This run uses the ASAP7 PDK with modified .lib files. The gates' delay, capacitance and power values were changed, so the results differ from those of the original ASAP7. The other PDK files (.lef, .gds, wire RC) are unchanged.

`src/rtl/stream_in_packer_pkg.sv`:
```
// Shared stream definitions: block type codes, packer FSM encoding and width constants.
// Also reused by the cipher core that consumes the packed blocks.
package stream_in_packer_pkg;

    localparam int unsigned WordW         = 32;
    localparam int unsigned BlockW        = 128;
    localparam int unsigned WordsPerBlock = BlockW / WordW;

    typedef enum logic [1:0] {
        TypeEnc = 2'b00,
        TypeDec = 2'b01,
        TypeKey = 2'b10,
        TypeIv  = 2'b11
    } blk_type_e;

    typedef enum logic {
        StFill = 1'b0,
        StHold = 1'b1
    } pack_state_e;

    function automatic logic [WordW-1:0] bswap32(input logic [WordW-1:0] w);
        return {w[7:0], w[15:8], w[23:16], w[31:24]};
    endfunction

endpackage

```
`src/rtl/stream_in_packer.sv`:
```
// Packs four 32-bit stream words into one 128-bit cipher block and hands it to the core.
// Define STREAM_IN_BSWAP_EN to byte-reverse each accepted word before packing.
module stream_in_packer
    import stream_in_packer_pkg::*;
(
    input  logic              clk,
    input  logic              rst_n,
    input  logic              s_valid,
    output logic              s_ready,
    input  logic [WordW-1:0]  s_data,
    input  logic [1:0]        s_type,
    input  logic              flush,
    input  logic              crypto_ready,
    output logic              out_valid,
    output logic [1:0]        out_type,
    output logic [BlockW-1:0] out_data,
    output logic              err_type
);

    pack_state_e       state_q, state_d;
    logic [1:0]        cnt_q, cnt_d;
    blk_type_e         type_q, type_d;
    logic [BlockW-1:0] data_q, data_d;
    logic              out_valid_q, out_valid_d;
    logic [1:0]        out_type_q, out_type_d;
    logic [BlockW-1:0] out_data_q, out_data_d;
    logic              err_q, err_d;

    logic [WordW-1:0]  word_in;
    logic              accept;
    logic              release_ok;
    blk_type_e         in_type;

`ifdef STREAM_IN_BSWAP_EN
    assign word_in = bswap32(s_data);
`else
    assign word_in = s_data;
`endif

    assign in_type    = blk_type_e'(s_type);
    assign s_ready    = (state_q == StFill);
    assign accept     = s_valid & s_ready;
    // KEY/IV blocks are configuration loads and never stall on the core.
    assign release_ok = (type_q == TypeKey) || (type_q == TypeIv) || crypto_ready;

    always_comb begin
        state_d     = state_q;
        cnt_d       = cnt_q;
        type_d      = type_q;
        data_d      = data_q;
        out_valid_d = 1'b0;
        out_type_d  = 2'b00;
        out_data_d  = '0;
        err_d       = 1'b0;

        if (flush) begin
            state_d = StFill;
            cnt_d   = 2'd0;
        end else begin
            case (state_q)
                StFill: begin
                    if (accept) begin
                        if (cnt_q == 2'd0) begin
                            type_d                       = in_type;
                            data_d[BlockW-1 -: WordW]    = word_in;
                            cnt_d                        = 2'd1;
                        end else if (in_type != type_q) begin
                            err_d = 1'b1;
                            cnt_d = 2'd0;
                        end else begin
                            unique case (cnt_q)
                                2'd1:    data_d[2*WordW +: WordW] = word_in;
                                2'd2:    data_d[WordW +: WordW]   = word_in;
                                default: data_d[0 +: WordW]       = word_in;
                            endcase
                            if (cnt_q == 2'd3) begin
                                state_d = StHold;
                                cnt_d   = 2'd0;
                            end else begin
                                cnt_d = cnt_q + 2'd1;
                            end
                        end
                    end
                end
                StHold: begin
                    if (release_ok) begin
                        out_valid_d = 1'b1;
                        out_type_d  = type_q;
                        out_data_d  = data_q;
                        state_d     = StFill;
                    end
                end
                default: state_d = StFill;
            endcase
        end
    end

    always_ff @(posedge clk) begin
        if (!rst_n) begin
            state_q     <= StFill;
            cnt_q       <= 2'd0;
            type_q      <= TypeEnc;
            data_q      <= '0;
            out_valid_q <= 1'b0;
            out_type_q  <= 2'b00;
            out_data_q  <= '0;
            err_q       <= 1'b0;
        end else begin
            state_q     <= state_d;
            cnt_q       <= cnt_d;
            type_q      <= type_d;
            data_q      <= data_d;
            out_valid_q <= out_valid_d;
            out_type_q  <= out_type_d;
            out_data_q  <= out_data_d;
            err_q       <= err_d;
        end
    end

    assign out_valid = out_valid_q;
    assign out_type  = out_type_q;
    assign out_data  = out_data_q;
    assign err_type  = err_q;

endmodule

```
`config.mk`:
```
export PLATFORM = asap7
export DESIGN_NAME = stream_in_packer
export DESIGN_NICKNAME = d
export VERILOG_FILES = /design/src/rtl/stream_in_packer_pkg.sv /design/src/rtl/stream_in_packer.sv
export SDC_FILE = /design/constraint.sdc
export NUM_CORES = 1
export LEC_CHECK = 0
export ABC_AREA = 1
export ABC_CLOCK_PERIOD_IN_PS = 434
export BUFFER_PORTS_ARGS = -buffer_cell BUFx2_ASAP7_75t_R
export CORE_ASPECT_RATIO = 1.75
export CORE_UTILIZATION = 46
export CORNER = TC
export CTS_CLUSTER_DIAMETER = 5
export DETAILED_ROUTE_END_ITERATION = 16
export PLACE_DENSITY = 0.68
export SYNTH_ARGS = -nofsm -noshare
export SYNTH_HDL_FRONTEND = slang
export SYNTH_SLANG_ARGS = --single-unit
export TC_NLDM_LIB_FILES = /design/modified/asap7sc7p5t_AO_RVT_TT_nldm_211120.lib /design/modified/asap7sc7p5t_INVBUF_RVT_TT_nldm_220122.lib /design/modified/asap7sc7p5t_OA_RVT_TT_nldm_211120.lib /design/modified/asap7sc7p5t_SIMPLE_RVT_TT_nldm_211120.lib /design/modified/asap7sc7p5t_SEQ_RVT_TT_nldm_220123.lib
export TNS_END_PERCENT = 50
```
`constraint.sdc`:
```
# times in ps, capacitances in fF
create_clock -name clk -period 434 [get_ports clk]
set_input_delay 65.1 -clock clk [delete_from_list [all_inputs] [get_ports clk]]
set_output_delay 65.1 -clock clk [all_outputs]
set_load 0.5 [all_outputs]
```
`asap7_excerpts/config.mk`:
```
# Some lines of asap7/config.mk
# The design's config.mk overrides what is set with ?=.
export DONT_USE_CELLS          = *x1p*_ASAP7* *xp*_ASAP7*
export DONT_USE_CELLS          += SDF* ICG*
export PLACE_DENSITY ?= 0.60
export MIN_ROUTING_LAYER       ?= M2
export MIN_CLK_ROUTING_LAYER   ?= M4
export MAX_ROUTING_LAYER       ?= M7
```
`asap7_excerpts/tech.lef`:
```
# Some lines of asap7/lef/asap7_tech_1x_201209.lef
LAYER M2
  TYPE ROUTING ;
  DIRECTION HORIZONTAL ;
  WIDTH 0.018 ;
  PITCH 0.045 0.036 ;
END M2
LAYER M3
  TYPE ROUTING ;
  DIRECTION VERTICAL ;
  PITCH 0.036 ;
  WIDTH 0.018 ;
END M3
LAYER M4
  TYPE ROUTING ;
  DIRECTION HORIZONTAL ;
  PITCH 0.048 ;
  WIDTH 0.024 ;
END M4
LAYER M5
  TYPE ROUTING ;
  DIRECTION VERTICAL ;
  PITCH 0.048 ;
  WIDTH 0.024 ;
END M5
LAYER M6
  TYPE ROUTING ;
  DIRECTION HORIZONTAL ;
  PITCH 0.064 ;
  WIDTH 0.032 ;
END M6
LAYER M7
  TYPE ROUTING ;
  DIRECTION VERTICAL ;
  PITCH 0.064 ;
  WIDTH 0.032 ;
  TYPE ROUTING ;
  DIRECTION VERTICAL ;
END M7
# Some lines of asap7/lef/asap7sc7p5t_28_R_1x_220121a.lef
SITE asap7sc7p5t
  CLASS CORE ;
  SIZE 0.054 BY 0.270 ;
END asap7sc7p5t
```
`asap7_excerpts/setRC.tcl`:
```
# Some lines of asap7/setRC.tcl
# kohm/um and fF/um, for estimates until the routed wires are extracted.
set_layer_rc -layer M2 -resistance 4.62311E-02 -capacitance 1.84542E-01
set_layer_rc -layer M3 -resistance 3.63251E-02 -capacitance 1.53955E-01
set_layer_rc -layer M4 -resistance 2.03083E-02 -capacitance 1.89434E-01
set_layer_rc -layer M5 -resistance 1.93005E-02 -capacitance 1.71593E-01
set_layer_rc -layer M6 -resistance 1.18619E-02 -capacitance 1.76146E-01
set_layer_rc -layer M7 -resistance 1.25311E-02 -capacitance 1.47030E-01
set_wire_rc -signal -resistance 3.23151E-02 -capacitance 1.73323E-01
set_wire_rc -clock -resistance 5.13971E-02 -capacitance 1.44549E-01
```
`asap7_excerpts/modified/cells.lib`:
```
/* Modified .lib (not the original ASAP7 values) */
/* An excerpt, not the whole library; the values are the modified ones that the flow read. It holds,
   for a selection of cell families, the type with the most total area after synthesis (run 1). Some
   cells of the worst setup path after layout (run 1) are included. Delay tables are given for some
   arcs of that path, cut to the rows and columns near its slews and loads. Where several tables fit
   an arc's edges, the slowest sets its delay; tables that set no delay on this path are left out.
   Further tables are examples, with their first few index points only. All files have the units and
   conditions of the first. Everything else is left out. */
/* /design/modified/asap7sc7p5t_AO_RVT_TT_nldm_211120.lib (modified) */
library (asap7sc7p5t_AO_RVT_TT_nldm_211120) {
  delay_model : table_lookup;
  capacitive_load_unit (1,ff);
  leakage_power_unit : "1pW";
  time_unit : "1ps";
  voltage_unit : "1V";
  nom_voltage : 0.7;
  lu_table_template (delay_template_7x7_x1) {
    variable_1 : input_net_transition;
    variable_2 : total_output_net_capacitance;
  }
  cell (AO21x1_ASAP7_75t_R) {
    area : 0.08748;
    leakage_power () {
      value : 75.2265;
    }
    pin (Y) {
      direction : output;
      function : "(A1 * A2) + (B)";
      timing () {
        related_pin : "A1";
        timing_sense : positive_unate;
        timing_type : combinational;
        cell_rise (delay_template_7x7_x1) {
          index_1 ("5, 10, 20");
          index_2 ("0.72, 1.44, 2.88");
          values ( \
            "23.8965, 28.5867, 37.1094", \
            "25.4843, 30.1723, 38.6872", \
            "28.401, 33.094, 41.6262" \
          );
        }
      }
    }
    pin (A1) {
      direction : input;
      capacitance : 0.633868;
      rise_capacitance : 0.633868;
      fall_capacitance : 0.624126;
    }
    pin (A2) {
      direction : input;
      capacitance : 0.649823;
      rise_capacitance : 0.649823;
      fall_capacitance : 0.649355;
    }
    pin (B) {
      direction : input;
      capacitance : 0.65064;
      rise_capacitance : 0.643541;
      fall_capacitance : 0.65064;
    }
  }
}
/* /design/modified/asap7sc7p5t_INVBUF_RVT_TT_nldm_220122.lib (modified) */
library (asap7sc7p5t_INVBUF_RVT_TT_nldm_211120) {
  lu_table_template (delay_template_7x7_x1) {
    variable_1 : input_net_transition;
    variable_2 : total_output_net_capacitance;
  }
  power_lut_template (power_template_7x7_x1) {
    variable_1 : input_transition_time;
    variable_2 : total_output_net_capacitance;
  }
  cell (BUFx6f_ASAP7_75t_R) {
    area : 0.1458;
    leakage_power () {
      value : 270.12;
    }
    pin (Y) {
      direction : output;
      function : "A";
      timing () {
        related_pin : "A";
        timing_sense : positive_unate;
        timing_type : combinational;
        cell_rise (delay_template_7x7_x1) {
          index_1 ("10, 20");
          index_2 ("23.04, 46.08, 92.16");
          values ( \
            "29.4895, 44.2409, 73.5649", \
            "32.597, 47.2679, 76.5355" \
          );
        }
      }
    }
    pin (A) {
      direction : input;
      capacitance : 0.92621;
      rise_capacitance : 0.925301;
      fall_capacitance : 0.92621;
    }
  }
  cell (INVx1_ASAP7_75t_R) {
    area : 0.04374;
    leakage_power () {
      value : 47.0661;
    }
    pin (Y) {
      direction : output;
      function : "!A";
      timing () {
        related_pin : "A";
        timing_sense : negative_unate;
        timing_type : combinational;
        cell_rise (delay_template_7x7_x1) {
          index_1 ("5, 10, 20");
          index_2 ("0.72, 1.44, 2.88");
          values ( \
            "8.21951, 11.7111, 18.5348", \
            "10.3522, 13.8229, 20.6024", \
            "13.7959, 18.1696, 25.1859" \
          );
        }
      }
      internal_power () {
        related_pin : "A";
        rise_power (power_template_7x7_x1) {
          index_1 ("5, 10, 20");
          index_2 ("0.72, 1.44, 2.88");
          values ( \
            "0.0887505, 0.0910726, 0.0926414", \
            "0.084853, 0.0870437, 0.0877146", \
            "0.0834864, 0.0848713, 0.0876241" \
          );
        }
      }
    }
    pin (A) {
      direction : input;
      capacitance : 0.669522;
      rise_capacitance : 0.669522;
      fall_capacitance : 0.669219;
    }
  }
}
/* /design/modified/asap7sc7p5t_OA_RVT_TT_nldm_211120.lib (modified) */
library (asap7sc7p5t_OA_RVT_TT_nldm_211120) {
  lu_table_template (delay_template_7x7_x1) {
    variable_1 : input_net_transition;
    variable_2 : total_output_net_capacitance;
  }
  cell (OAI21x1_ASAP7_75t_R) {
    area : 0.11664;
    leakage_power () {
      value : 88.2536;
    }
    pin (Y) {
      direction : output;
      function : "(!A1 * !A2) + (!B)";
      timing () {
        related_pin : "A2";
        timing_sense : negative_unate;
        timing_type : combinational;
        cell_fall (delay_template_7x7_x1) {
          index_1 ("80, 160");
          index_2 ("0.72, 1.44, 2.88");
          values ( \
            "20.7672, 25.2285, 32.5772", \
            "26.2962, 32.2495, 42.2761" \
          );
        }
      }
    }
    pin (A1) {
      direction : input;
      capacitance : 0.956664;
      rise_capacitance : 0.956664;
      fall_capacitance : 0.943463;
    }
    pin (A2) {
      direction : input;
      capacitance : 0.819147;
      rise_capacitance : 0.819147;
      fall_capacitance : 0.819083;
    }
    pin (B) {
      direction : input;
      capacitance : 1.07559;
      rise_capacitance : 1.07375;
      fall_capacitance : 1.07559;
    }
  }
}
/* /design/modified/asap7sc7p5t_SIMPLE_RVT_TT_nldm_211120.lib (modified) */
library (asap7sc7p5t_SIMPLE_RVT_TT_nldm_211120) {
  lu_table_template (delay_template_7x7_x1) {
    variable_1 : input_net_transition;
    variable_2 : total_output_net_capacitance;
  }
  power_lut_template (power_template_7x7_x1) {
    variable_1 : input_transition_time;
    variable_2 : total_output_net_capacitance;
  }
  cell (AND2x2_ASAP7_75t_R) {
    area : 0.08748;
    leakage_power () {
      value : 124.322;
    }
    pin (Y) {
      direction : output;
      function : "(A * B)";
      internal_power () {
        related_pin : "B";
        rise_power (power_template_7x7_x1) {
          index_1 ("5, 10");
          index_2 ("1.44, 2.88");
          values ( \
            "0.150583, 0.157401", \
            "0.147675, 0.154417" \
          );
        }
      }
    }
    pin (A) {
      direction : input;
      capacitance : 0.536492;
      rise_capacitance : 0.536492;
      fall_capacitance : 0.521814;
    }
    pin (B) {
      direction : input;
      capacitance : 0.584217;
      rise_capacitance : 0.583888;
      fall_capacitance : 0.584217;
    }
  }
  cell (AND3x1_ASAP7_75t_R) {
    area : 0.08748;
    pin (Y) {
      direction : output;
      function : "(A * B * C)";
      timing () {
        related_pin : "A";
        timing_sense : positive_unate;
        timing_type : combinational;
        cell_rise (delay_template_7x7_x1) {
          index_1 ("40, 80");
          index_2 ("0.72, 1.44");
          values ( \
            "27.8442, 31.2924", \
            "33.7743, 37.2294" \
          );
        }
      }
    }
    pin (A) {
      direction : input;
      capacitance : 0.654628;
      rise_capacitance : 0.653903;
      fall_capacitance : 0.654628;
    }
    pin (B) {
      direction : input;
      capacitance : 0.613847;
      rise_capacitance : 0.613847;
      fall_capacitance : 0.600622;
    }
    pin (C) {
      direction : input;
      capacitance : 0.613042;
      rise_capacitance : 0.613042;
      fall_capacitance : 0.598597;
    }
  }
  cell (NAND2x1_ASAP7_75t_R) {
    area : 0.08748;
    leakage_power () {
      value : 55.6537;
    }
    pin (Y) {
      direction : output;
      function : "(!A) + (!B)";
      timing () {
        related_pin : "A";
        timing_sense : negative_unate;
        timing_type : combinational;
        cell_rise (delay_template_7x7_x1) {
          index_1 ("5, 10, 20");
          index_2 ("0.72, 1.44, 2.88");
          values ( \
            "12.4525, 16.0096, 22.9474", \
            "14.511, 18.1848, 25.0994", \
            "18.9008, 22.5054, 29.5057" \
          );
        }
      }
    }
    pin (A) {
      direction : input;
      capacitance : 1.0892;
      rise_capacitance : 1.0892;
      fall_capacitance : 1.04937;
    }
    pin (B) {
      direction : input;
      capacitance : 1.08936;
      rise_capacitance : 1.08773;
      fall_capacitance : 1.08936;
    }
  }
  cell (NOR2x1_ASAP7_75t_R) {
    area : 0.08748;
    leakage_power () {
      value : 64.009;
    }
    pin (Y) {
      direction : output;
      function : "(!A * !B)";
      timing () {
        related_pin : "B";
        timing_sense : negative_unate;
        timing_type : combinational;
        cell_rise (delay_template_7x7_x1) {
          index_1 ("20, 40");
          index_2 ("0.72, 1.44");
          values ( \
            "10.1907, 13.1349", \
            "13.0107, 16.9435" \
          );
        }
      }
    }
    pin (A) {
      direction : input;
      capacitance : 1.09148;
      rise_capacitance : 1.05048;
      fall_capacitance : 1.09148;
    }
    pin (B) {
      direction : input;
      capacitance : 1.10873;
      rise_capacitance : 1.10873;
      fall_capacitance : 1.10603;
    }
  }
  cell (OR3x1_ASAP7_75t_R) {
    area : 0.08748;
    leakage_power () {
      value : 59.2719;
    }
    pin (Y) {
      direction : output;
      function : "(A) + (B) + (C)";
      timing () {
        related_pin : "A";
        timing_sense : positive_unate;
        timing_type : combinational;
        cell_rise (delay_template_7x7_x1) {
          index_1 ("5, 10, 20");
          index_2 ("0.72, 1.44, 2.88");
          values ( \
            "19.2918, 23.7292, 32.162", \
            "21.7216, 26.1506, 34.5967", \
            "25.8903, 30.3301, 38.7855" \
          );
        }
      }
    }
    pin (A) {
      direction : input;
      capacitance : 0.585594;
      rise_capacitance : 0.585594;
      fall_capacitance : 0.583518;
    }
    pin (B) {
      direction : input;
      capacitance : 0.547531;
      rise_capacitance : 0.536326;
      fall_capacitance : 0.547531;
    }
    pin (C) {
      direction : input;
      capacitance : 0.547815;
      rise_capacitance : 0.535563;
      fall_capacitance : 0.547815;
    }
  }
  cell (XNOR2x1_ASAP7_75t_R) {
    area : 0.17496;
    leakage_power () {
      value : 167.291;
    }
    pin (Y) {
      direction : output;
      function : "(A * B) + (!A * !B)";
      timing () {
        related_pin : "B";
        timing_sense : positive_unate;
        timing_type : combinational;
        when : "A";
        cell_fall (delay_template_7x7_x1) {
          index_1 ("40, 80");
          index_2 ("1.44, 2.88, 5.76");
          values ( \
            "27.5589, 31.5978, 39.1097", \
            "34.7691, 38.8353, 46.3625" \
          );
        }
      }
    }
    pin (A) {
      direction : input;
      capacitance : 1.35241;
      rise_capacitance : 1.32286;
      fall_capacitance : 1.35241;
    }
    pin (B) {
      direction : input;
      capacitance : 1.34955;
      rise_capacitance : 1.33984;
      fall_capacitance : 1.34955;
    }
  }
}
/* /design/modified/asap7sc7p5t_SEQ_RVT_TT_nldm_220123.lib (modified) */
library (asap7sc7p5t_SEQ_RVT_TT_nldm_220123) {
  lu_table_template (delay_template_7x7) {
    variable_1 : input_net_transition;
    variable_2 : total_output_net_capacitance;
  }
  power_lut_template (passive_power_template_7x1) {
    variable_1 : input_transition_time;
  }
  cell (DFFHQNx1_ASAP7_75t_R) {
    area : 0.2916;
    leakage_power () {
      value : 130.95;
    }
    pin (QN) {
      direction : output;
      function : "IQN";
      timing () {
        related_pin : "CLK";
        timing_sense : non_unate;
        timing_type : rising_edge;
        cell_fall (delay_template_7x7) {
          index_1 ("10, 20");
          index_2 ("2.88, 5.76");
          values ( \
            "85.5632, 103.085", \
            "90.1756, 107.702" \
          );
        }
      }
    }
    pin (CLK) {
      direction : input;
      capacitance : 0.389284;
      rise_capacitance : 0.389063;
      fall_capacitance : 0.389284;
      internal_power () {
        when : "(!D * !QN)";
        fall_power (passive_power_template_7x1) {
          index_1 ("5, 10");
          values ( \
            "0.418901, 0.416396" \
          );
        }
      }
    }
    pin (D) {
      direction : input;
      capacitance : 0.458234;
      rise_capacitance : 0.458234;
      fall_capacitance : 0.455679;
    }
    ff (IQN,IQNN) {
      clocked_on : "CLK";
      next_state : "!D";
    }
  }
}
```
Results with the modified .lib:
**Yosys cells after proc, flatten, opt, wreduce, memory -nomap -nowiden**

Index checks and enable logic that the tools add are counted.
W data, S select, Z words.

- Logic and storage cells: 51
- Register bits: 265
- Output and inout bits: 133
- Input port bits: 39

- Reduce and logical (&&, ||, !) cells: 13
- Bitwise logic cells: 9
- Add/sub/neg operators: 1
- Multiplexer cells: 11
- Equal/unequal tests: 6

Operators by type and width:

| kind | count |
|---|---|
| $reduce_and A6 Y1 | 3 |
| $eq A2 B2 Y1 const B | 4 |
| $not A1 Y1 | 8 |
| $mux W1 | 7 |
| $mux W2 | 3 |
| $reduce_or A5 Y1 | 1 |
| $reduce_and A4 Y1 | 1 |
| $reduce_or A2 Y1 | 2 |
| $reduce_or A4 Y1 | 1 |
| $reduce_or A3 Y1 | 1 |
| $add A2 B1 Y2 const B | 1 |
| $eq A2 B1 Y1 const B | 1 |
| $logic_not A2 Y1 | 1 |
| $logic_or A1 B1 Y1 | 2 |
| $ne A2 B2 Y1 | 1 |
| $pmux W1 S2 | 1 |
| $reduce_and A2 Y1 | 1 |
| $and A1 B1 Y1 | 1 |

**Depth between registers and ports, before layout**

Gate-level depths: netlist (run 1).

- Depth after elaboration: 6
- Mapped depth: 8

**Worst setup path after synthesis (run 1)**

No wires, ideal clock.

- Kind: register to register
- From: register type_q[0]
- To: register data_q[24]
- Stages on the path, launching flop included: 8
- Data required time: 405.7 ps
- Path buffers: 2
- Period minus slack after synthesis: 257.7 ps
- Data arrival time: 229.4 ps
- Path slack: 176.3 ps
- Cell sequence: DFFHQNx1 > XNOR2x2 > NOR2x2 > AND3x1 > BUFx6f > BUFx6f > OAI21x1 > NOR2x1

- Word-level cells in the longest chain between the ends: 3

RTL lines:

| element | line | source |
|---|---|---|
| from (decl) | stream_in_packer.sv:22 | `blk_type_e type_q, type_d;` |
| from (signal assigned) | stream_in_packer.sv:102 | `type_q <= TypeEnc;` |
| from (signal assigned) | stream_in_packer.sv:111 | `type_q <= type_d;` |
| $ne A2 B2 Y1 | stream_in_packer.sv:67 | `end else if (in_type != type_q) begin` |
| $not A1 Y1 (no line) | - |  |
| $reduce_and A6 Y1 (no line) | - |  |
| to (signal assigned) | stream_in_packer.sv:112 | `data_q <= data_d;` |
| to (decl) | stream_in_packer.sv:23 | `logic [BlockW-1:0] data_q, data_d;` |

No other way between the ends.
A chain may end at the register's enable or synchronous reset.

**Final worst setup path (run 1)**

- From: register type_q[1]
- To: register data_q[2]

The elaborated chain is that of the path after synthesis.

**Cells and area after synthesis (run 1), for the excerpt's cell types**

Instances and area:

| cell type | count | total area (µm²) |
|---|---|---|
| DFFHQNx1 | 265 | 77.274 |
| AND2x2 | 202 | 17.671 |
| INVx1 | 300 | 13.122 |
| NOR2x1 | 134 | 11.722 |
| OAI21x1 | 66 | 7.698 |
| AND3x1 | 68 | 5.949 |
| BUFx6f | 25 | 3.645 |
| AO21x1 | 3 | 0.262 |
| NAND2x1 | 2 | 0.175 |
| XNOR2x1 | 1 | 0.175 |
| OR3x1 | 1 | 0.087 |
| types not in the excerpt (13) | 113 | 12.932 |
| all cells | 1180 | 150.713 |

**Slew, load and delay along the final worst setup path (run 1)**

Extracted parasitics: loads include the wires, and delays are computed at the effective capacitance, not at the whole load.

- Kind: register to register
- Clock arrival at the launching flip-flop: 78.8 ps

Arc by arc:

| cell type | arc | transitions | input wire delay (ps) | input slew (ps) | load (fF) | arc delay (ps) |
|---|---|---|---|---|---|---|
| DFFHQNx1 | CLK->QN | rise->fall | 0.0 | 12.7 | 5.32 | 101.4 |
| XNOR2x1 | B->Y | fall->fall | 0.4 | 73.7 | 3.75 | 39.9 |
| NOR2x2 | A->Y | fall->rise | 0.3 | 35.3 | 15.92 | 37.1 |
| AND3x1 | A->Y | rise->rise | 0.8 | 65.6 | 0.97 | 32.8 |
| BUFx6f | A->Y | rise->rise | 0.1 | 14.3 | 56.14 | 40.0 |
| OAI21x1 | A2->Y | rise->fall | 29.2 | 126.2 | 1.24 | 27.8 |
| NOR2x1 | B->Y | fall->rise | 0.1 | 35.2 | 0.51 | 11.2 |

- Data arrival time: 400.0 ps
- Data required time: 495.6 ps
- Path slack: 95.6 ps

Results with the modified .lib:
==> results of run 1 <==
==> per-stage QoR <==
step | power (mW) | instance area (um^2) | hold WS (ps) | worst slack, ps
6_report | 1.09 | 172 | 21.6 | 95.6
5_1_grt | 1.12 | 172 | 16.4 | 85.8
4_1_cts | 1.10 | 172 | 21.0 | 98.0
3_5_place_dp | 0.608 | 163 | 82.9 | 94.5
3_3_place_gp | 0.607 | 163 | 82.8 | 97.8
2_1_floorplan | 0.598 | 151 | 81.5 | 176
==> routing by layer <==
metal / vias to the layer above / wire length (um)
M7: - / 0
M6: 0 / 0
M5: 2 / 114
M4: 100 / 205
M3: 340 / 1240
M2: 4267 / 998
M1: 3681 / -
==> cell usage after synthesis <==
cell type and number:
AND2x2 202, AND3x1 68, AND3x2 2, AO21x1 3, AOI21x1 2, BUFx12f 1, BUFx2 24, BUFx3 7
BUFx4 1, BUFx4f 2, BUFx5 3, BUFx6f 25, DFFHQNx1 265, INVx1 300, INVx2 2, NAND2x1 2
NOR2x1 134, NOR2x2 1, NOR3x1 33, OA21x2 34, OAI21x1 66, OR3x1 1, XNOR2x1 1, XNOR2x2 1
==> power by group through the flow <==
stage	logic, mW	clock network [mW]	registers [mW]
after detailed placement	0.0509	0	0.557
after global routing	0.0536	0.530	0.541
final	0.0502	0.499	0.542
after CTS	0.0510	0.508	0.542
after global placement	0.0505	0	0.557
after floorplan	0.0419	0	0.556
==> state kept, by name, summed over array words and instances (netlist names) <==
signal,count
data_q,128
out_type,2
type_q,2
out_data,128
err_type,1
state_q,1
out_valid,1
cnt_q,2
==> final timing paths <==
check | startpoint | end
worst min-delay path | s_data[6] | data_q[102]
worst max register to register | type_q[1] | data_q[2]
worst min register to register | data_q[7] | out_data[7]
worst max-delay path | type_q[1] | data_q[2]
==> kinds of logic (layout without fill, tap and decap cells) <==
family / count (synthesis) / after routing
xor gates and xnor gates: 2 / 2
AOI/OAI and AO/OA: 105 / 105
buffers and inverters: 365 / 522
and+or+nand+nor: 443 / 443
DFF: 265 / 265
==> worst min-delay path: stages <==
cell and delay, ps:
BUFx2 15, AND2x2 17, OA21x2 25
==> cell type report <==
cell class	count	area share
Clock buffer	23	0.0369
Sequential cell	265	0.450
Multi-Input combinational cell	550	0.310
Tap cell	176	0.0299
Timing Repair Buffer	184	0.0810
Inverter	302	0.0773
Clock inverter	13	0.0145
==> metrics.md, run 1 <==
| Metric | Value |
|---|---|
| Post-synthesis adder-cell area fraction | 0 |
| Detail Route Antenna Nets | 0 |
| Wire length per cell | 1.69 um |
| Hold-fix buffers at CTS | 0 |
| M3 usage | 0.157 |
| Initial drt markers | 140 |
| Worst slew pin tran | 198 ps |
| PD cells | 6360 nW/um^2 |
| Count of cell types in the netlist | 24 |
| Critical path buffers and inverters | 1 |
| Chip width | 15.7 um |
| Gate power share | 0.046 |
| Worst EP arrival | 400 ps |
| Top fanout value on the critical path | 64 |
| Via count | 8390 |
| Post-cts sizing count | 0 |
| P&R area growth vs syn | 13.9% |
| Non-filler cells, final | 1513 |
| # IOs | 172 |
| Crit-path slowest cell | DFFHQNx1 |
| Seq/Total Area, Yosys | 0.513 |
| GRT Max-Usage Layer | M2 |
| Worst Hold Depth | 3 |
| Synth Instances | 1180 |
| Synth Warn # | 1 |
| Final setup fails | 0 |
| Main combinational cell family by area after synthesis | simple AND/OR/NAND/NOR gates |
| Synth Area per Inst | 0.128 um^2 |
| Crit path kind | register to register |
| # port buffers | 171 |
| Outcome | complete, no violations |
| GRT M4 Usage | 0.0239 |
| Setup_tns | 0 ps |
| CP delay by family, top | flip-flops |
| Hpwl dp | 1.77 mm |
| DR vias/cell | 5.55 |
| GRT overflow | 0 |
| Cells after DPL | 1477 |
| Compound-Gate Fraction of Synth Area | 0.0774 |
| Synthesized Nets | 1219 |
| Post-Route WL | 2.56 mm |
| Sequential Power Share | 0.496 |
| Critical path cell sequence | XNOR2x1 > NOR2x2 > AND3x1 > BUFx6f > OAI21x1 > NOR2x1 |
| CTS Buffer Depth | 3 |
| Post-synthesis simple-gate area fraction | 0.274 |
| Minimum clock period | 338 ps |
| Clock slew at reported path FFs | 17 ps |
| Unrepaired setup endpoints after global routing | no |
| Startpoint types | register |
| Critical path depth in cells | 6 |
| Pin count of the biggest net entering global routing | 78 |
| Clk root buf | BUFx8 |
| Post-Route Utilization | 0.531 |
| Crit end category | register |
| Worst slew margin | 0.382 |
| Largest area contributor in the netlist | DFFHQNx1 |
| Fmax | 2960 MHz |
| Most frequent cells in the layout | INVx1, DFFHQNx1, AND2x2, BUFx2, NOR2x1 |
| Xor/xnor share of the synthesized area | 0.00223 |
| Drt pass-1 iters | 3 |
| Layout net count | 1362 |
| Pint | 0.784 mW |
| Mapped cell area | 151 um^2 |
| Tcrit/Tclk final | 0.780 |
| Worst path max stage delay | 101 ps |
| Multi-input gate area | 53.2 um^2 |
| # DRC | 0 |
| H-Tree Depth | 1 |
| Die Height | 25.9 um |
| Max-cap violations | 0 |
| # rows | 88 |
| Synth area leaders | DFFHQNx1, AND2x2, INVx1 |
| Postcts setup bufs | 0 |
| R2R cell count | 6 |
| Hold Path Class | input pin to register |
| Worst VDD drop | 2.60 mV |
| Critical Path RT | 496 ps |
| Worst reg2reg setup slack | 96 ps |
| Clock Skew | 6.89 ps |
| CTS tree | done |
| Clk network pwr share | 0.458 |
| Vias in the first global route | 8069 |
| Register Area | 77.3 um^2 |
| Pins Over Slew Limit | 0 |
| First-pass GRT wire length | 4.03 mm |
| Fillers | 1730 |
| Fraction of layout cells with a size suffix above 1 | 0.346 |
| Initial Util | 0.466 |
| Synth top area share | 0.513 |
| CTS sink count | 265 |
| Tot GR Track Use | 0.0765 |
| FF+latch count, synth | 265 |
| Global-route M2 utilization | 0.165 |
| Die Area | 407 um^2 |
| TritonCTS buffer count | 20 |
| NetSw | 0.307 mW |
| Most common cell after layout, fill and taps aside | INVx1 |
| Routability cong. | 0.534 |
| Core box area | 323 um^2 |
| Final hold vios | 0 |
| # diodes | 0 |
| Sw Share | 0.281 |
| Leakage | 116 nW |
| Clock latency on the worst-skew pair | 79 ps |
No activity file was read; power rests on OpenSTA's default activity.
==> run 2: changes to the inputs <==
--- a/config.mk
+++ b/config.mk
@@ -6,7 +6,7 @@
 export NUM_CORES = 1
 export LEC_CHECK = 0
 export ABC_AREA = 1
-export ABC_CLOCK_PERIOD_IN_PS = 434
+export ABC_CLOCK_PERIOD_IN_PS = 320
 export BUFFER_PORTS_ARGS = -buffer_cell BUFx2_ASAP7_75t_R
 export CORE_ASPECT_RATIO = 1.75
 export CORE_UTILIZATION = 46
==> constraint.sdc (replaced) <==
# times in ps, capacitances in fF
create_clock -name clk -period 320 [get_ports clk]
set_input_delay 48 -clock clk [delete_from_list [all_inputs] [get_ports clk]]
set_output_delay 48 -clock clk [all_outputs]
set_load 0.5 [all_outputs]
Results with the modified .lib:
==> run 2 against run 1 <==
  * Clock-buffer cell count down 3
  * Combinational power increased by 43%
  * Total power grew 30%
  * Register-to-register slack got worse by 70 ps
  * Cell count up 0.66%
  * Die area did not move
  * Final area is 0.34% higher
==> metrics.md, run 2 (synthesized netlist as in run 1, its figures left out) <==
| Metric | Value |
|---|---|
| Outcome | complete, no violations |
| # diodes | 0 |
| Initial Util | 0.466 |
| Tcrit/Tclk final | 0.919 |
| # DRC | 0 |
| TritonCTS buffer count | 19 |
| Die Height | 25.9 um |
| Max-cap violations | 0 |
| Post-Route Utilization | 0.533 |
| Hold Path Class | input pin to register |
| Clk root buf | BUFx8 |
| DR top layer | M5 |
| Startpoint types | register |
| Hpwl dp | 1.85 mm |
| Critical path buffers and inverters | 1 |
| Top fanout value on the critical path | 44 |
| P&R area growth vs syn | 14.3% |
| Total power | 1.42 mW |
| Vias in the first global route | 8341 |
| Worst slew margin | 0.563 |
| GRT overflow | 0 |
| Fraction of layout cells with a size suffix above 1 | 0.351 |
| Chip width | 15.7 um |
| Pins Over Slew Limit | 0 |
| # port buffers | 171 |
| Worst VDD drop | 3.90 mV |
| Setup_tns | 0 ps |
| Layout net count | 1376 |
| M3 routed WL | 1.27 mm |
| Final Worst Setup Slack | 25.9 ps |
| WL M2 | 1.03 mm |
| Via count | 8454 |
| CTS tree | done |
| Postcts setup bufs | 0 |
| Initial drt markers | 104 |
| Critical Path RT | 376 ps |
| Unrepaired setup endpoints after global routing | no |
| Critical path cell sequence | XNOR2x2 > NOR2x2 > AND3x1 > BUFx6f > OAI21x1 > NOR2x1 |
| Die Area | 407 um^2 |
| Final hold vios | 0 |
| CP delay by family, top | flip-flops |
| # rows | 88 |
| Most common cell after layout, fill and taps aside | INVx1 |
| Minimum clock period | 294 ps |
| # IOs | 172 |
| Fillers | 1672 |
| First-pass GRT wire length | 4.14 mm |
| Worst slew pin tran | 140 ps |
| DR vias/cell | 5.55 |
| Core box area | 323 um^2 |
| Detail Route Antenna Nets | 0 |
| Final setup fails | 0 |
| Leakage | 118 nW |
| M4 Routed Length | 219 um |
| Worst EP arrival | 350 ps |
| Crit end category | register |
| CTS Buffer Depth | 3 |
| Post-Route WL | 2.61 mm |
| Crit-path slowest cell | DFFHQNx1 |
| Clock latency on the worst-skew pair | 79 ps |
| Pin count of the biggest net entering global routing | 65 |
| CTS sink count | 265 |
| Post-cts sizing count | 0 |
| H-Tree Depth | 1 |
| Routability cong. | 0.533 |
| Most frequent cells in the layout | INVx1, DFFHQNx1, AND2x2, BUFx2, NOR2x1 |
| Worst path max stage delay | 88 ps |
| Clock slew at reported path FFs | 17 ps |
| Tot GR Track Use | 0.0779 |
| Fmax | 3400 MHz |
| Drt pass-1 iters | 2 |
| PD cells | 8240 nW/um^2 |
| Crit path kind | register to register |
| Setup slack at placement | 23.1 ps |
| Clock Skew | 9.52 ps |
| Wire length per cell | 1.71 um |
==> run 2: changes by cell type in the layout (fill, tap and decap cells not counted) <==
cell and delta:
INVx11 -1, BUFx2 +2, INVx5 -3, BUFx3 +7
CKINVDCx8 -2, INVx6 +1, BUFx16f -1, BUFx4f -3
INVx2 +1, CKINVDCx6p67 +1, BUFx6f +7, INVx4 +1
==> run 2: metrics by stage <==
stage	std cells	hold slack [ps]	instance area, um^2
finish	1523	7.79	172
global route	1523	4.60	172
floorplan	1180	69.4	151
global placement	1491	82.8	164
CTS	1523	6.59	172
detailed placement	1491	82.9	164
==> run 2: area by class of cell <==
cell class | instances | area (um^2) | area share
Multi-Input combinational cell | 550 | 53.2 | 0.309
Timing Repair Buffer | 199 | 15.6 | 0.0907
Clock inverter | 11 | 1.97 | 0.0114
Sequential cell | 265 | 77.3 | 0.449
Inverter | 302 | 13.3 | 0.0770
Tap cell | 176 | 5.13 | 0.0298
Clock buffer | 20 | 5.73 | 0.0333
==> run 2: tightest hold or removal path: cells and delay by family <==
| kind | cells | cell delay [ps] |
|---|---|---|
| simple gates | 1 | 26 |
| compound gates | 1 | 18 |
| buf+inv | 1 | 13 |
==> run 2: what timing repair did <==
action                     CTS  global route
hold buffers                 1             0
setup endpoints to repair    0             0
hold endpoints to repair     2             0
==> run 2: worst paths after layout <==
check,start,end,slack [ps],cells after the start
worst max-delay path,type_q[0],data_q[12],26,6
worst max register to register,type_q[0],data_q[12],26,6
worst min-delay path,s_valid,cnt_q[1],8,3
worst min register to register,data_q[4],out_data[4],76,2
==> run 2: power by group <==
part / leakage [nW] / switching, mW / total (mW) / internal [mW]
clock: 7.27 / 0.329 / 0.613 / 0.284
sequential: 33.1 / 0.00522 / 0.734 / 0.729
combinational: 77.3 / 0.0502 / 0.0719 / 0.0217
==> run 2: per-layer routing <==
| layer | vias to the layer above | global-route usage |
|---|---|---|
| M1 | 3704 | - |
| M2 | 4334 | 0.169 |
| M3 | 328 | 0.165 |
| M4 | 88 | 0.0219 |
| M5 | 0 | 0.0218 |
| M6 | 0 | 0 |
| M7 | - | 0 |
==> run 3: changes to the inputs <==
--- a/config.mk
+++ b/config.mk
@@ -9,6 +9,7 @@
 export ABC_CLOCK_PERIOD_IN_PS = 320
 export BUFFER_PORTS_ARGS = -buffer_cell BUFx2_ASAP7_75t_R
 export CORE_ASPECT_RATIO = 1.75
+export CORE_MARGIN = 1.5
 export CORE_UTILIZATION = 46
 export CORNER = TC
 export CTS_CLUSTER_DIAMETER = 5
Results with the modified .lib:
==> run 3 against run 2 <==
  * Die area rose by 10%
  * Clock power up 15%
  * Largest power group unchanged
  * Sequential power about the same
  * Clock skew decreased by 2.2 ps
  * Register-to-register slack better by 7 ps
  * Flip-flop and latch count is the same
  * First-iteration DRC count is 6.7% lower
  * Combinational power decreased by 2%
  * Hold slack better by 0.84 ps
  * Non-clock buffer count is 1 lower
  * Via count fell by 0.28%
==> metrics.md, run 3 (synthesized netlist as in run 1, its figures left out) <==
| Metric | Value |
|---|---|
| Leakage | 120 nW |
| Postcts setup bufs | 0 |
| Pin count of the biggest net entering global routing | 99 |
| Detail Route Antenna Nets | 0 |
| Hold Path Class | input pin to register |
| Hpwl dp | 1.92 mm |
| Final setup fails | 0 |
| Minimum clock period | 287 ps |
| Via count | 8430 |
| Routability cong. | 0.541 |
| CTS sink count | 265 |
| Final hold vios | 0 |
| Top fanout value on the critical path | 13 |
| Crit-path slowest cell | DFFHQNx1 |
| GRT overflow | 0 |
| Clk root buf | BUFx8 |
| Startpoint types | register |
| # IOs | 172 |
| Most common cell after layout, fill and taps aside | INVx1 |
| TritonCTS buffer count | 20 |
| Core box area | 325 um^2 |
| Wire length per cell | 1.73 um |
| Outcome | complete, no violations |
| # DRC | 0 |
| PD cells | 8710 nW/um^2 |
| Worst EP arrival | 339 ps |
| Fraction of layout cells with a size suffix above 1 | 0.353 |
| Max-cap violations | 0 |
| # port buffers | 171 |
| Post-cts sizing count | 0 |
| Die Area | 449 um^2 |
| Tot GR Track Use | 0.0713 |
| Most frequent cells in the layout | INVx1, DFFHQNx1, AND2x2, BUFx2, NOR2x1 |
| Hold-fix buffers at CTS | 0 |
| Setup slack at placement | 34.7 ps |
| Worst VDD drop | 3.89 mV |
| Unrepaired setup endpoints after global routing | no |
| Clock Skew | 7.37 ps |
| WL M2 | 1.00 mm |
| Clock latency on the worst-skew pair | 78 ps |
| Setup_tns | 0 ps |
| M3 routed WL | 1.29 mm |
| Critical path cell sequence | INVx2 > NOR2x1 > AND3x1 > AND2x2 > BUFx6f > NOR2x1 > NOR3x1 |
| Pins Over Slew Limit | 0 |
| H-Tree Depth | 1 |
| Tcrit/Tclk final | 0.896 |
| Fillers | 1686 |
| Chip width | 16.7 um |
| First-pass GRT wire length | 4.21 mm |
| M4 Routed Length | 254 um |
| Initial Util | 0.464 |
| Crit path kind | register to register |
| Vias in the first global route | 8192 |
| Final Worst Setup Slack | 33.3 ps |
| Die Height | 26.9 um |
| Crit-path most repeated cell | NOR2x1 |
| Drt pass-1 iters | 4 |
| CTS Buffer Depth | 3 |
| Layout net count | 1376 |
| Clock slew at reported path FFs | 14 ps |
| DR vias/cell | 5.52 |
| Initial drt markers | 97 |
| CTS tree | done |
| Worst slew pin tran | 195 ps |
| Worst path max stage delay | 98 ps |
| Worst slew margin | 0.390 |
| # rows | 88 |
| P&R area growth vs syn | 15.1% |
| Fmax | 3490 MHz |
| # diodes | 0 |
| Crit end category | register |
| Critical Path RT | 373 ps |
| Post-Route WL | 2.64 mm |
-- run 3: cell types whose count changed in the layout (fill, tap and decap cells not counted) --
cell | previous run | this run
BUFx6f | 12 | 14
CKINVDCx6p67 | 1 | 0
CKINVDCx5p33 | 2 | 1
CKINVDCx8 | 1 | 0
INVx5 | 0 | 2
BUFx16f | 16 | 22
INVx2 | 3 | 2
BUFx3 | 16 | 14
-- run 3: final timing paths --
kind                            startpoint      endpoint  slack [ps]  depth (start not counted)
worst min-delay path             s_data[8]     data_q[8]           9                          4
worst min register to register  data_q[33]  out_data[33]          80                          2
worst max register to register    cnt_q[1]    data_q[81]          33                          7
worst max-delay path              cnt_q[1]    data_q[81]          33                          7
-- run 3: through the flow --
step	instances	utilization	power [mW]	area (um^2)	hold WS (ps)
floorplan	1180	-	0.811	151	69.4
global placement	1491	0.507	0.825	165	82.9
detailed placement	1491	0.507	0.826	165	83.1
CTS	1527	0.534	1.52	173	4.93
global route	1527	0.534	1.55	173	4.63
finish	1527	0.534	1.51	173	8.62
-- run 3: per-layer routing --
layer  global-route usage  share of wire  up-vias
M1                      -              -     3708
M2                  0.145           0.38     4294
M3                  0.150           0.49      329
M4                 0.0301          0.096       99
M5                 0.0215          0.037        0
M6                      0              0        0
M7                      0              0        -
-- run 3: where the power goes --
part / switching [mW] / leakage, nW / internal [mW]
combinational: 0.0498 / 77.8 / 0.0207
clock: 0.333 / 9.04 / 0.372
sequential: 0.00546 / 33.1 / 0.729
total: 0.389 / 120 / 1.12
-- run 3: layout make-up --
type                    instances  area, um^2  share of cell area
clock buffers                  27        7.73              0.0446
clock inverters                 9        1.12             0.00647
inverters                     302        13.3              0.0765
multi-input cells             550        53.2               0.307
flip-flops and latches        265        77.3               0.446
well taps                     176        5.13              0.0296
repair buffers                198        15.7              0.0903
-- run 3: worst max-delay path: cells and delay by family (launching register included) --
| kind | cells | cell delay, ps |
|---|---|---|
| AND/OR/NAND/NOR | 5 | 102 |
| flip-flops | 1 | 98 |
| buffers and inverters | 2 | 57 |
